[config.mk]
export PLATFORM = ihp-sg13g2
export DESIGN_NAME = inst_encoder_flat
export DESIGN_NICKNAME = d
export VERILOG_FILES = /design/src/rtl/inst_encoder_pkg.sv /design/src/rtl/inst_encoder_if.sv /design/src/rtl/inst_encoder_imm_pack.sv /design/src/rtl/inst_encoder.sv /design/src/flat_wrapper.sv
export SDC_FILE = /design/constraint.sdc
export NUM_CORES = 1
export LEC_CHECK = 0
export BUFFER_PORTS_ARGS = -buffer_cell sg13g2_buf_2
export CELL_PAD_IN_SITES_DETAIL_PLACEMENT = 1
export CELL_PAD_IN_SITES_GLOBAL_PLACEMENT = 2
export CORE_MARGIN = 22
export CORE_UTILIZATION = 40
export DETAILED_ROUTE_END_ITERATION = 8
export GPL_TIMING_DRIVEN = 0
export PLACE_DENSITY = 0.85
export SLEW_MARGIN = 30
export SYNTH_ARGS = -nofsm -noshare
export SYNTH_HDL_FRONTEND = slang
export SYNTH_SLANG_ARGS = --single-unit
[constraint.sdc]
create_clock -name clk -period 4 [get_ports clk]
set_clock_uncertainty 0.15 [all_clocks]
set_input_delay 0.2 -clock clk [delete_from_list [all_inputs] [get_ports clk]]
set_output_delay 0.2 -clock clk [all_outputs]
set_load 0.005 [all_outputs]
[src/rtl/inst_encoder_pkg.sv]
// enc_pkg: shared types and constants for the instruction encoder slice.
//   fmt_t   - instruction format selector (R, I, S, B, U, J; 6/7 illegal)
//   err_t   - reject reason, ordered so the numeric code matches err_code
//   state_t - encoder FSM states
//   RV32I base opcodes used by the program loader
//   upper_uniform() - sign-extension range helper for immediates
package enc_pkg;

  typedef enum logic [2:0] {
    FMT_R = 3'd0,
    FMT_I = 3'd1,
    FMT_S = 3'd2,
    FMT_B = 3'd3,
    FMT_U = 3'd4,
    FMT_J = 3'd5
  } fmt_t;

  typedef enum logic [1:0] {
    ERR_NONE     = 2'd0,
    ERR_RANGE    = 2'd1,
    ERR_MISALIGN = 2'd2,
    ERR_BADFMT   = 2'd3
  } err_t;

  typedef enum logic [1:0] {
    ST_IDLE  = 2'd0,
    ST_PACK  = 2'd1,
    ST_WRITE = 2'd2
  } state_t;

  localparam logic [6:0] OP     = 7'h33;
  localparam logic [6:0] OP_IMM = 7'h13;
  localparam logic [6:0] LOAD   = 7'h03;
  localparam logic [6:0] STORE  = 7'h23;
  localparam logic [6:0] BRANCH = 7'h63;
  localparam logic [6:0] LUI    = 7'h37;
  localparam logic [6:0] AUIPC  = 7'h17;
  localparam logic [6:0] JAL    = 7'h6F;
  localparam logic [6:0] JALR   = 7'h67;

  // True when bits [31:lsb] of v are all equal, i.e. v is a valid
  // sign extension of its low lsb+1 bits.
  function automatic logic upper_uniform(input logic [31:0] v, input logic [4:0] lsb);
    logic [31:0] mask;
    mask = 32'hFFFF_FFFF << lsb;
    return ((v & mask) == mask) || ((v & mask) == 32'h0000_0000);
  endfunction

endpackage

[src/rtl/inst_encoder_if.sv]
// inst_encoder_if: request, control and instruction-memory write bus of the
// encoder.
//   slave  - encoder view: takes the request fields, restart and mem_ack;
//            drives in_ready, the memory write port and the status flags
//   master - front-end / memory-side view, the mirror image
interface inst_encoder_if #(
  parameter int unsigned ADDR_W = 10
) ();

  logic              in_valid;
  logic              in_ready;
  logic [2:0]        in_fmt;
  logic [6:0]        in_opcode;
  logic [4:0]        in_rd;
  logic [4:0]        in_rs1;
  logic [4:0]        in_rs2;
  logic [2:0]        in_funct3;
  logic [6:0]        in_funct7;
  logic [31:0]       in_imm;
  logic              restart;
  logic              mem_we;
  logic              mem_ack;
  logic [ADDR_W-1:0] mem_addr;
  logic [31:0]       mem_wdata;
  logic [ADDR_W:0]   count;
  logic              err;
  logic [1:0]        err_code;
  logic              full;

  modport slave (
    input  in_valid, in_fmt, in_opcode, in_rd, in_rs1, in_rs2,
           in_funct3, in_funct7, in_imm, restart, mem_ack,
    output in_ready, mem_we, mem_addr, mem_wdata, count, err, err_code, full
  );

  modport master (
    output in_valid, in_fmt, in_opcode, in_rd, in_rs1, in_rs2,
           in_funct3, in_funct7, in_imm, restart, mem_ack,
    input  in_ready, mem_we, mem_addr, mem_wdata, count, err, err_code, full
  );

endinterface

[src/rtl/inst_encoder_imm_pack.sv]
// imm_pack: combinational RV32I packer and immediate checker.
//   fmt/opcode/rd/rs1/rs2/funct3/funct7/imm in -> 32-bit word and err_t out.
//   Priority of reported errors: BADFMT > MISALIGN > RANGE.
module imm_pack
  import enc_pkg::*;
(
  input  logic [2:0]  fmt,
  input  logic [6:0]  opcode,
  input  logic [4:0]  rd,
  input  logic [4:0]  rs1,
  input  logic [4:0]  rs2,
  input  logic [2:0]  funct3,
  input  logic [6:0]  funct7,
  input  logic [31:0] imm,
  output logic [31:0] word,
  output err_t        err
);

  // Scatter fields into the format's bit layout and classify the immediate.
  always_comb begin
    word = 32'h0000_0000;
    err  = ERR_NONE;
    case (fmt)
      FMT_R: begin
        word = {funct7, rs2, rs1, funct3, rd, opcode};
      end
      FMT_I: begin
        word = {imm[11:0], rs1, funct3, rd, opcode};
        if (!upper_uniform(imm, 5'd11)) err = ERR_RANGE;
        else                            err = ERR_NONE;
      end
      FMT_S: begin
        word = {imm[11:5], rs2, rs1, funct3, imm[4:0], opcode};
        if (!upper_uniform(imm, 5'd11)) err = ERR_RANGE;
        else                            err = ERR_NONE;
      end
      FMT_B: begin
        word = {imm[12], imm[10:5], rs2, rs1, funct3, imm[4:1], imm[11], opcode};
        if (imm[0])                          err = ERR_MISALIGN;
        else if (!upper_uniform(imm, 5'd12)) err = ERR_RANGE;
        else                                 err = ERR_NONE;
      end
      FMT_U: begin
        word = {imm[31:12], rd, opcode};
        // Low 12 bits cannot be represented: the value is not 4 KiB aligned.
        if (imm[11:0] != 12'h000) err = ERR_MISALIGN;
        else                      err = ERR_NONE;
      end
      FMT_J: begin
        word = {imm[20], imm[10:1], imm[11], imm[19:12], rd, opcode};
        if (imm[0])                          err = ERR_MISALIGN;
        else if (!upper_uniform(imm, 5'd20)) err = ERR_RANGE;
        else                                 err = ERR_NONE;
      end
      default: begin
        word = 32'h0000_0000;
        err  = ERR_BADFMT;
      end
    endcase
  end

endmodule

[src/rtl/inst_encoder.sv]
// inst_encoder: accepts decoded instruction fields, packs/checks them and
// writes accepted words to consecutive instruction-memory addresses.
//   clk, rst_n - clock and asynchronous active-low reset
//   bus        - inst_encoder_if.slave: request handshake, restart,
//                memory write/ack port, count/err/err_code/full status
// bus must be instantiated with the same ADDR_W as this module.
module inst_encoder
  import enc_pkg::*;
#(
  parameter int unsigned ADDR_W    = 10,
  parameter int unsigned BASE_ADDR = 0
) (
  input  logic          clk,
  input  logic          rst_n,
  inst_encoder_if.slave bus
);

  localparam logic [ADDR_W-1:0] BASE = ADDR_W'(BASE_ADDR);

  state_t            state_r;
  state_t            state_nxt_s;
  logic [2:0]        fmt_r;
  logic [6:0]        opcode_r;
  logic [4:0]        rd_r;
  logic [4:0]        rs1_r;
  logic [4:0]        rs2_r;
  logic [2:0]        funct3_r;
  logic [6:0]        funct7_r;
  logic [31:0]       imm_r;
  logic [31:0]       pack_word_s;
  err_t              pack_err_s;
  logic              mem_we_r;
  logic [ADDR_W-1:0] addr_r;
  logic [31:0]       wdata_r;
  logic [ADDR_W:0]   count_r;
  logic              err_r;
  err_t              err_code_r;
  logic              full_r;
  logic              pend_r;
  logic              in_ready_s;
  logic              fire_s;
  logic              ack_s;
  logic              err_hit_s;
  logic              apply_rst_s;

  imm_pack u_pack (
    .fmt    (fmt_r),
    .opcode (opcode_r),
    .rd     (rd_r),
    .rs1    (rs1_r),
    .rs2    (rs2_r),
    .funct3 (funct3_r),
    .funct7 (funct7_r),
    .imm    (imm_r),
    .word   (pack_word_s),
    .err    (pack_err_s)
  );

  // FSM state register.
  always_ff @(posedge clk or negedge rst_n) begin
    if (!rst_n) state_r <= ST_IDLE;
    else        state_r <= state_nxt_s;
  end

  // FSM next-state logic.
  always_comb begin
    state_nxt_s = state_r;
    case (state_r)
      ST_IDLE: begin
        if (fire_s) state_nxt_s = ST_PACK;
        else        state_nxt_s = ST_IDLE;
      end
      ST_PACK: begin
        if (pack_err_s != ERR_NONE) state_nxt_s = ST_IDLE;
        else                        state_nxt_s = ST_WRITE;
      end
      ST_WRITE: begin
        if (bus.mem_ack) state_nxt_s = ST_IDLE;
        else             state_nxt_s = ST_WRITE;
      end
      default: state_nxt_s = ST_IDLE;
    endcase
  end

  // FSM output decode: handshake, write completion, rejects, restart timing.
  // A restart seen outside IDLE is held back until the FSM re-enters IDLE so
  // the in-flight word still lands at its original address.
  always_comb begin
    in_ready_s = (state_r == ST_IDLE) && !full_r;
    fire_s     = bus.in_valid && in_ready_s;
    ack_s      = (state_r == ST_WRITE) && bus.mem_ack;
    err_hit_s  = (state_r == ST_PACK) && (pack_err_s != ERR_NONE);
    if (state_r == ST_IDLE) begin
      apply_rst_s = bus.restart;
    end else begin
      apply_rst_s = (state_nxt_s == ST_IDLE) && (pend_r || bus.restart);
    end
  end

  // Request field capture on fire.
  always_ff @(posedge clk or negedge rst_n) begin
    if (!rst_n) begin
      fmt_r    <= 3'd0;
      opcode_r <= 7'd0;
      rd_r     <= 5'd0;
      rs1_r    <= 5'd0;
      rs2_r    <= 5'd0;
      funct3_r <= 3'd0;
      funct7_r <= 7'd0;
      imm_r    <= 32'h0000_0000;
    end else if (fire_s) begin
      fmt_r    <= bus.in_fmt;
      opcode_r <= bus.in_opcode;
      rd_r     <= bus.in_rd;
      rs1_r    <= bus.in_rs1;
      rs2_r    <= bus.in_rs2;
      funct3_r <= bus.in_funct3;
      funct7_r <= bus.in_funct7;
      imm_r    <= bus.in_imm;
    end
  end

  // Memory write port: word captured in PACK, we held until the ack.
  always_ff @(posedge clk or negedge rst_n) begin
    if (!rst_n) begin
      mem_we_r <= 1'b0;
      wdata_r  <= 32'h0000_0000;
    end else begin
      mem_we_r <= (state_nxt_s == ST_WRITE);
      if (state_r == ST_PACK) wdata_r <= pack_word_s;
    end
  end

  // Pending restart requested while a word is in flight.
  always_ff @(posedge clk or negedge rst_n) begin
    if (!rst_n)                                    pend_r <= 1'b0;
    else if (apply_rst_s)                          pend_r <= 1'b0;
    else if (bus.restart && state_r != ST_IDLE)    pend_r <= 1'b1;
  end

  // Address, count and sticky status flags.
  always_ff @(posedge clk or negedge rst_n) begin
    if (!rst_n) begin
      addr_r     <= BASE;
      count_r    <= '0;
      err_r      <= 1'b0;
      err_code_r <= ERR_NONE;
      full_r     <= 1'b0;
    end else if (apply_rst_s) begin
      addr_r     <= BASE;
      count_r    <= '0;
      err_r      <= 1'b0;
      err_code_r <= ERR_NONE;
      full_r     <= 1'b0;
    end else begin
      if (ack_s) begin
        // Address wraps naturally; full keeps further requests out.
        addr_r  <= addr_r + ADDR_W'(1'b1);
        count_r <= count_r + (ADDR_W + 1)'(1'b1);
        if (addr_r == {ADDR_W{1'b1}}) full_r <= 1'b1;
      end
      if (err_hit_s) begin
        err_r <= 1'b1;
        if (err_code_r == ERR_NONE) err_code_r <= pack_err_s;
      end
    end
  end

  assign bus.in_ready  = in_ready_s;
  assign bus.mem_we    = mem_we_r;
  assign bus.mem_addr  = addr_r;
  assign bus.mem_wdata = wdata_r;
  assign bus.count     = count_r;
  assign bus.err       = err_r;
  assign bus.err_code  = err_code_r;
  assign bus.full      = full_r;

endmodule
[src/flat_wrapper.sv]
// flat-port wrapper written by rule: the top's interface ports become plain ports
module inst_encoder_flat import enc_pkg::*;
#(
  parameter int unsigned ADDR_W    = 10,
  parameter int unsigned BASE_ADDR = 0
)
  (clk, rst_n, bus_in_valid, bus_in_fmt, bus_in_opcode, bus_in_rd, bus_in_rs1, bus_in_rs2, bus_in_funct3, bus_in_funct7, bus_in_imm, bus_restart, bus_mem_ack, bus_in_ready, bus_mem_we, bus_mem_addr, bus_mem_wdata, bus_count, bus_err, bus_err_code, bus_full);
  inst_encoder_if #(.ADDR_W(ADDR_W)) bus_i ();
  input  logic clk;
  input  logic rst_n;
  input wire logic [$bits(bus_i.in_valid)-1:0] bus_in_valid;
  input wire logic [$bits(bus_i.in_fmt)-1:0] bus_in_fmt;
  input wire logic [$bits(bus_i.in_opcode)-1:0] bus_in_opcode;
  input wire logic [$bits(bus_i.in_rd)-1:0] bus_in_rd;
  input wire logic [$bits(bus_i.in_rs1)-1:0] bus_in_rs1;
  input wire logic [$bits(bus_i.in_rs2)-1:0] bus_in_rs2;
  input wire logic [$bits(bus_i.in_funct3)-1:0] bus_in_funct3;
  input wire logic [$bits(bus_i.in_funct7)-1:0] bus_in_funct7;
  input wire logic [$bits(bus_i.in_imm)-1:0] bus_in_imm;
  input wire logic [$bits(bus_i.restart)-1:0] bus_restart;
  input wire logic [$bits(bus_i.mem_ack)-1:0] bus_mem_ack;
  output wire logic [$bits(bus_i.in_ready)-1:0] bus_in_ready;
  output wire logic [$bits(bus_i.mem_we)-1:0] bus_mem_we;
  output wire logic [$bits(bus_i.mem_addr)-1:0] bus_mem_addr;
  output wire logic [$bits(bus_i.mem_wdata)-1:0] bus_mem_wdata;
  output wire logic [$bits(bus_i.count)-1:0] bus_count;
  output wire logic [$bits(bus_i.err)-1:0] bus_err;
  output wire logic [$bits(bus_i.err_code)-1:0] bus_err_code;
  output wire logic [$bits(bus_i.full)-1:0] bus_full;
  assign bus_i.in_valid = bus_in_valid;
  assign bus_i.in_fmt = bus_in_fmt;
  assign bus_i.in_opcode = bus_in_opcode;
  assign bus_i.in_rd = bus_in_rd;
  assign bus_i.in_rs1 = bus_in_rs1;
  assign bus_i.in_rs2 = bus_in_rs2;
  assign bus_i.in_funct3 = bus_in_funct3;
  assign bus_i.in_funct7 = bus_in_funct7;
  assign bus_i.in_imm = bus_in_imm;
  assign bus_i.restart = bus_restart;
  assign bus_i.mem_ack = bus_mem_ack;
  assign bus_in_ready = bus_i.in_ready;
  assign bus_mem_we = bus_i.mem_we;
  assign bus_mem_addr = bus_i.mem_addr;
  assign bus_mem_wdata = bus_i.mem_wdata;
  assign bus_count = bus_i.count;
  assign bus_err = bus_i.err;
  assign bus_err_code = bus_i.err_code;
  assign bus_full = bus_i.full;
  inst_encoder #(.ADDR_W(ADDR_W), .BASE_ADDR(BASE_ADDR)) u_core (.clk(clk), .rst_n(rst_n), .bus(bus_i));
endmodule
==> results.sh, run 1 <==
export IMPL_outcome="finished with violations"
export IMPL_violations="fanout limit"
export IMPL_ff2ff_path_depth=13
export IMPL_r2r_slack_ns=1.71
export IMPL_path_common_cell="buf_1"
export IMPL_maxSlewHeadroom=0.8571
export IMPL_drt_iter0_markers=161
export IMPL_wl_metal3_mm=11.81
export IMPL_start_util=0.4098
export IMPL_antenna_found_initial=0
export IMPL_cp_arrival_ns=2.38
export IMPL_grt_use_total=0.08875
export IMPL_synth_area_per_cell_sq_um=21.05
export IMPL_yosys_warnings=1
export IMPL_n_antenna_cell=0
export IMPL_cp_endpoint="u_core.bus.full"
export IMPL_crit_type="flop to flop"
export IMPL_p_leak_nw=753.5
export IMPL_cpPeakStageDelay_ns=0.22
export IMPL_die_area_sq_um=42520
export IMPL_syn_num_nets=572
export IMPL_firstDrtPassIters=4
export IMPL_grt_max_degree=17
export IMPL_synth_seq_cells=127
export IMPL_ys_flop_type="dfrbpq_1"
export IMPL_area_growth_pct=39.43
export IMPL_core_area_sq_um=25680
export IMPL_rows=42
export IMPL_fin_ws_ns=1.712
export IMPL_io_buffers=130
export IMPL_synthesis_area_sq_um=10520
export IMPL_die_w_um=206.2
export IMPL_fin_crit_ns=2.288
export IMPL_wirelength_mm=27.78
export IMPL_metal4_length_um=561
export IMPL_cts_setup_buffers=0
export IMPL_die_h_um=206.2
export IMPL_start_kind="flop"
export IMPL_holdWs_ns=0.01577
export IMPL_synth_cell_type_count=32
export IMPL_clk_latency_ns=0.37
export IMPL_tightest_slew_ns=0.3582
export IMPL_cts_made_buffers=49
export IMPL_dp_slack_ns=1.728
export IMPL_fmax_ghz=0.4370
export IMPL_ir_drop_v=0.003044
export IMPL_setup_viol=0
export IMPL_power_density_nw_per_um2=380.6
export IMPL_vias=4885
export IMPL_synth_mux_area_frac=0.1190
export IMPL_metal2Wirelength_mm=15.41
export IMPL_synth_comb_area_leader="multiplexers"
export IMPL_finish_net_count=868
export IMPL_grt_pass1_wl_mm=41.51
export IMPL_clk_pin_slew_ns=0.03
export IMPL_synth_compound_area_frac=0.09386
export IMPL_yosys_area_share_simple=0.1160
export IMPL_syn_inst=500
export IMPL_postRouteAntennaNets=0
export IMPL_seq_area_frac_synth=0.5913
export IMPL_cts_path_max_buffers=3
export IMPL_n_tap_cell=0
export IMPL_drv_slew=0
export IMPL_placed_cell_area_sq_um=12040
export IMPL_synthTopCellsByArea="dfrbpq_1, mux2_1, a22oi_1, o21ai_1, nand2_1"
export IMPL_setup_tns_ns=0
export IMPL_cts_tree="done"
export IMPL_synth_common_cells="dfrbpq_1, mux2_1, nand2_1"
export IMPL_drv_fanout=1
export IMPL_rsz0062_at_grt="no"
export IMPL_path_cells="buf_16 -> buf_1 -> nor2b_2 -> buf_8 -> buf_1 -> o21ai_1 -> a21oi_1 -> a22oi_1 -> a221oi_1 -> buf_8 -> buf_16 -> buf_1 -> nor2_2"
export IMPL_crit_fanout=8
export IMPL_worstSetupStartpoint="u_core.fmt_r[2]"
export IMPL_grt_pass1_vias=5481
export IMPL_synth_top_area_frac=0.5913
export IMPL_routabilityCongestion=0.5287
export IMPL_yosys_area_top_type="dfrbpq_1"
export IMPL_worstPathRequired_ns=4.09
export IMPL_hp_class="input pin to asynchronous set/reset pin"
export IMPL_fin_crit_sh=0.5721
export IMPL_cts_htree_levels=5
export IMPL_hold_viol_final=0
export IMPL_final_area_sq_um=14670
export IMPL_cts_sinks=127
export IMPL_endpoint_kind="flop"
export IMPL_dpl_hpwl_mm=20.49
export IMPL_vias_per_cell=6.145
export IMPL_ctsRootBufferMaster="buf_8"
export IMPL_routedWlPerCell_um=34.94
export IMPL_cp_slowest_cell="dfrbpq_1"
export IMPL_r2r_end="u_core.bus.full"
export IMPL_layout_drive_gt1_share=0.2755
export IMPL_synth_xor_area_share=0.02897
export IMPL_grt_remaining_overflow=0
export IMPL_drcViolationCount=0
export IMPL_post_cts_resized=0
export IMPL_num_io_pins=131
export IMPL_r2r_start="u_core.fmt_r[2]"
export IMPL_yosys_cell_count_top_type="dfrbpq_1"
export IMPL_maxCapViolCount=0
## worst max-delay path, delay by kind of cell (launching register included)
family | cells | cell delay [ns]
flip-flops | 1 | 0.22
buffers and inverters | 7 | 0.96
AND/OR/NAND/NOR | 2 | 0.26
AO/OA/AOI/OAI | 4 | 0.58
## sequential cells by signal (all words and copies together), names as in the netlist
signal	cells
u_core.opcode_r	7
u_core.state_r	1
u_core.fmt_r	3
u_core.bus.err_code	2
u_core.imm_r	32
u_core.rs2_r	5
u_core.funct7_r	7
u_core.bus.full	1
u_core.funct3_r	3
u_core.pend_r	1
u_core.bus.mem_we	1
u_core.bus.count	11
u_core.rd_r	5
u_core.bus.mem_addr	10
u_core.bus.mem_wdata	32
u_core.rs1_r	5
u_core.bus.err	1
## worst min path at each step
stage,from,endpoint,cells after the start
6_report,rst_n,u_core.bus.mem_addr[2],2
5_1_grt,rst_n,u_core.bus.mem_addr[2],2
4_1_cts,rst_n,u_core.bus.mem_addr[2],2
3_5_place_dp,u_core.bus.mem_wdata[26],u_core.bus.mem_wdata[26],2
3_3_place_gp,u_core.pend_r,u_core.pend_r,2
2_1_floorplan,u_core.pend_r,u_core.pend_r,2
## cells in the final DEF, fill, tap and decap left out, types with 3 or more instances in the layout
cell           instances
buf_8                 36
xnor2_1                9
nor2b_1                3
nor2_1                14
nand2_1               45
nor2_2                20
and2_1                 8
nor4_1                 5
nor4_2                 4
a22oi_1               33
dfrbpq_1             127
mux2_1                69
dlygate4sd3_1         69
nand3_1                8
buf_2                136
inv_1                 22
a21o_1                 3
o21ai_1               39
xor2_1                12
buf_16                19
buf_1                 64
a21oi_1               23
nand4_1                9
and3_1                 3
## layout make-up
cell class	count	area, sq um
clock buffers	49	1504
clock inverters	1	5.443
flip-flops and latches	127	6222
repair buffers	245	2640
multi-input cells	320	3767
fillers	1532	11010
plain buffers	32	420.9
inverters	21	114.3
## per-stage QoR
stage | instances | total power, mW | util
finish | 795 | 5.585 | 0.5714
global route | 795 | 5.819 | 0.5714
CTS | 795 | 5.574 | 0.5714
detailed placement | 676 | 3.858 | 0.4687
global placement | 630 | 3.753 | 0.4557
floorplan | 500 | 3.329 | -
## kinds of logic after synthesis
| kind of cell | after synthesis |
|---|---|
| flip-flops | 127 |
| multiplexers | 69 |
| AO/OA/AOI/OAI | 100 |
| buffers and inverters | 53 |
| AND/OR/NAND/NOR | 130 |
| XOR/XNOR | 21 |
## metal layers
| metal | vias up | share of wire | global-route usage |
|---|---|---|---|
| Metal1 | 2458 | - | - |
| Metal2 | 2353 | 0.55 | 0.2278 |
| Metal3 | 74 | 0.43 | 0.1359 |
| Metal4 | 0 | 0.020 | 0.001780 |
| Metal5 | - | 0 | 0 |
## power by group
part	internal (mW)	total (mW)	switching [mW]
Sequential	2.39	2.64	0.256
Clock	1.18	1.68	0.492
Combinational	0.631	1.26	0.632
Total	4.20	5.58	1.38
## timing repair
item                       in CTS  in global routing
hold endpoints to repair       72                  0
hold buffers                   69                  0
setup endpoints to repair       0                  0
Note: power is estimated with default switching activity, not from simulation.
==> inputs of run 2 (changes only) <==
--- a/config.mk
+++ b/config.mk
@@ -9,10 +9,10 @@
 export CELL_PAD_IN_SITES_DETAIL_PLACEMENT = 1
 export CELL_PAD_IN_SITES_GLOBAL_PLACEMENT = 2
 export CORE_MARGIN = 22
-export CORE_UTILIZATION = 40
+export CORE_UTILIZATION = 34
 export DETAILED_ROUTE_END_ITERATION = 8
 export GPL_TIMING_DRIVEN = 0
-export PLACE_DENSITY = 0.85
+export PLACE_DENSITY = 0.77
 export SLEW_MARGIN = 30
 export SYNTH_ARGS = -nofsm -noshare
 export SYNTH_HDL_FRONTEND = slang
==> constraint.sdc (replaced) <==
create_clock -name clk -period 1.91 [get_ports clk]
set_clock_uncertainty 0.15 [all_clocks]
set_input_delay 0.0955 -clock clk [delete_from_list [all_inputs] [get_ports clk]]
set_output_delay 0.0955 -clock clk [all_outputs]
set_load 0.005 [all_outputs]
==> run 2 against run 1 <==
  * The flow still finishes with violations (fanout limit)
  * Sequential cell count stayed put
  * First-iteration DRC count is 29% higher
  * Hold slack better by 0.031 ns
  * Register-to-register slack worse by 1.6 ns
  * Via count is 0.98% lower
  * Non-clock buffer count is 4 higher
  * Clock-buffer cell count stayed put
  * Die area is 14% higher
==> results.sh, run 2 (synthesis results as in run 1) <==
export IMPL_drcViolationCount=0
export IMPL_switchingPower_mw=2.852
export IMPL_crit_type="flop to flop"
export IMPL_ir_drop_v=0.01021
export IMPL_maxSlewHeadroom=0.8348
export IMPL_die_h_um=219.9
export IMPL_drt_iter0_markers=207
export IMPL_grt_remaining_overflow=0
export IMPL_finish_net_count=872
export IMPL_p_int_mw=8.866
export IMPL_tightest_slew_ns=0.4141
export IMPL_instances_no_fill=799
export IMPL_switching_share=0.2433
export IMPL_final_common_cell="buf_2"
export IMPL_cp_slowest_cell="buf_1"
export IMPL_die_w_um=219.9
export IMPL_p_leak_nw=1048
export IMPL_setup_viol=0
export IMPL_start_kind="flop"
export IMPL_firstDrtPassIters=4
export IMPL_cpPeakStageDelay_ns=0.24
export IMPL_vias_per_cell=6.054
export IMPL_power_frac_comb=0.231
export IMPL_path_common_cell="buf_1"
export IMPL_pwr_share_clk=0.297
export IMPL_antenna_found_initial=0
export IMPL_clk_latency_ns=0.37
export IMPL_hold_viol_final=0
export IMPL_violations="fanout limit"
export IMPL_maxCapViolCount=0
export IMPL_r2r_slack_ns=0.11
export IMPL_cts_tree="done"
export IMPL_cts_path_max_buffers=3
export IMPL_worstPathRequired_ns=2.00
export IMPL_fillCellCount=1942
export IMPL_cts_made_buffers=49
export IMPL_postRouteAntennaNets=0
export IMPL_rows=46
export IMPL_p_seq_frac=0.472
export IMPL_die_area_sq_um=48370
export IMPL_num_io_pins=131
export IMPL_start_util=0.3445
export IMPL_finish_utilization=0.4833
export IMPL_routabilityCongestion=0.5224
export IMPL_area_growth_pct=40.28
export IMPL_n_antenna_cell=0
export IMPL_io_buffers=130
export IMPL_total_power_mw=11.72
export IMPL_fin_crit_ns=1.800
export IMPL_dpl_hpwl_mm=21.43
export IMPL_ctsRootBufferMaster="buf_8"
export IMPL_wirelength_mm=28.18
export IMPL_dp_cells=677
export IMPL_outcome="finished with violations"
export IMPL_routedWlPerCell_um=35.27
export IMPL_drv_slew=0
export IMPL_crit_fanout=8
export IMPL_n_tap_cell=0
export IMPL_cp_num_buf_inv=5
export IMPL_hp_class="input pin to flop"
export IMPL_path_cells="or2_1 -> nor2_1 -> nand2_1 -> buf_1 -> buf_2 -> buf_1 -> buf_2 -> buf_1 -> mux2_1"
export IMPL_vias=4837
export IMPL_grt_pass1_wl_mm=42.27
export IMPL_power_density_nw_per_um2=793.8
export IMPL_cts_sinks=127
export IMPL_crit_family="buffers and inverters"
export IMPL_fmax_ghz=0.5555
export IMPL_drv_fanout=1
export IMPL_fin_crit_sh=0.9426
export IMPL_grt_max_degree=17
export IMPL_layout_drive_gt1_share=0.2816
export IMPL_core_area_sq_um=30550
export IMPL_clk_pin_slew_ns=0.02
export IMPL_cp_arrival_ns=1.89
export IMPL_holdWs_ns=0.04687
export IMPL_cts_htree_levels=5
export IMPL_final_cell_mix="buf_2, dfrbpq_1, mux2_1, dlygate4sd3_1, buf_1"
export IMPL_endpoint_kind="flop"
export IMPL_grt_use_total=0.07929
export IMPL_grt_pass1_vias=5555
==> run 2: final cells by class <==
cell class                 count  area [sq um]  area share
timing repair buffer         249          2727      0.1847
clock inverter                 1         5.443   0.0003687
clock buffer                  49          1504      0.1019
multi-input combinational    320          3767      0.2552
sequential                   127          6223      0.4216
inverter                      21         114.3    0.007743
buffer                        32         420.9     0.02852
==> run 2: worst register-to-register path, stage delays in order (launching register included) <==
cell	delay, ns
dfrbpq_1	0.22
or2_1	0.12
nor2_1	0.06
nand2_1	0.04
buf_1	0.12
buf_2	0.12
buf_1	0.22
buf_2	0.17
buf_1	0.24
mux2_1	0.22
==> run 2: layer usage <==
layer,GRT usage,up-vias,wire [um]
Metal1,-,2469,-
Metal2,0.2029,2305,15410
Metal3,0.1231,63,12210
Metal4,0.0002760,0,560
Metal5,0,-,0
==> run 2: worst paths after layout <==
| check | start | to | cells after the start |
|---|---|---|---|
| hold / removal | bus_in_valid | u_core.imm_r[22] | 5 |
| max in group asynchronous | rst_n | u_core.rs2_r[1] | 5 |
| min in group asynchronous | rst_n | u_core.imm_r[17] | 3 |
| setup / recovery | u_core.bus.mem_we | u_core.imm_r[12] | 9 |
| hold reg to reg | u_core.bus.mem_wdata[28] | u_core.bus.mem_wdata[28] | 2 |
| setup reg to reg | u_core.bus.mem_we | u_core.imm_r[12] | 9 |
==> run 2: per-stage QoR <==
step	TNS, ns	area [sq um]	setup slack, ns
floorplan	0	10520	0.5032
global route	-0.006924	14760	-0.006924
CTS	0	14720	0.005790
detailed placement	-5.728	12040	-0.3526
finish	0	14760	0.1097
global placement	-14.86	11700	-0.1773
==> run 2: power by group through the flow <==
| stage | Clock, mW | Sequential, mW | Combinational [mW] |
|---|---|---|---|
| after detailed placement | 0 | 5.55 | 2.55 |
| after global routing | 3.66 | 5.62 | 2.99 |
| final | 3.48 | 5.53 | 2.71 |
| after global placement | 0 | 5.53 | 2.37 |
| after CTS | 3.51 | 5.54 | 2.69 |
| after floorplan | 0 | 5.37 | 1.61 |
==> run 2: repair_timing <==
action / CTS / global route
pin swaps: 2 / 2
setup buffers: 3 / 0
endpoints found under the setup margin: 26 / 27
endpoints found under the hold margin: 74 / 0
gates resized for setup: 7 / 6
hold buffers: 69 / 0
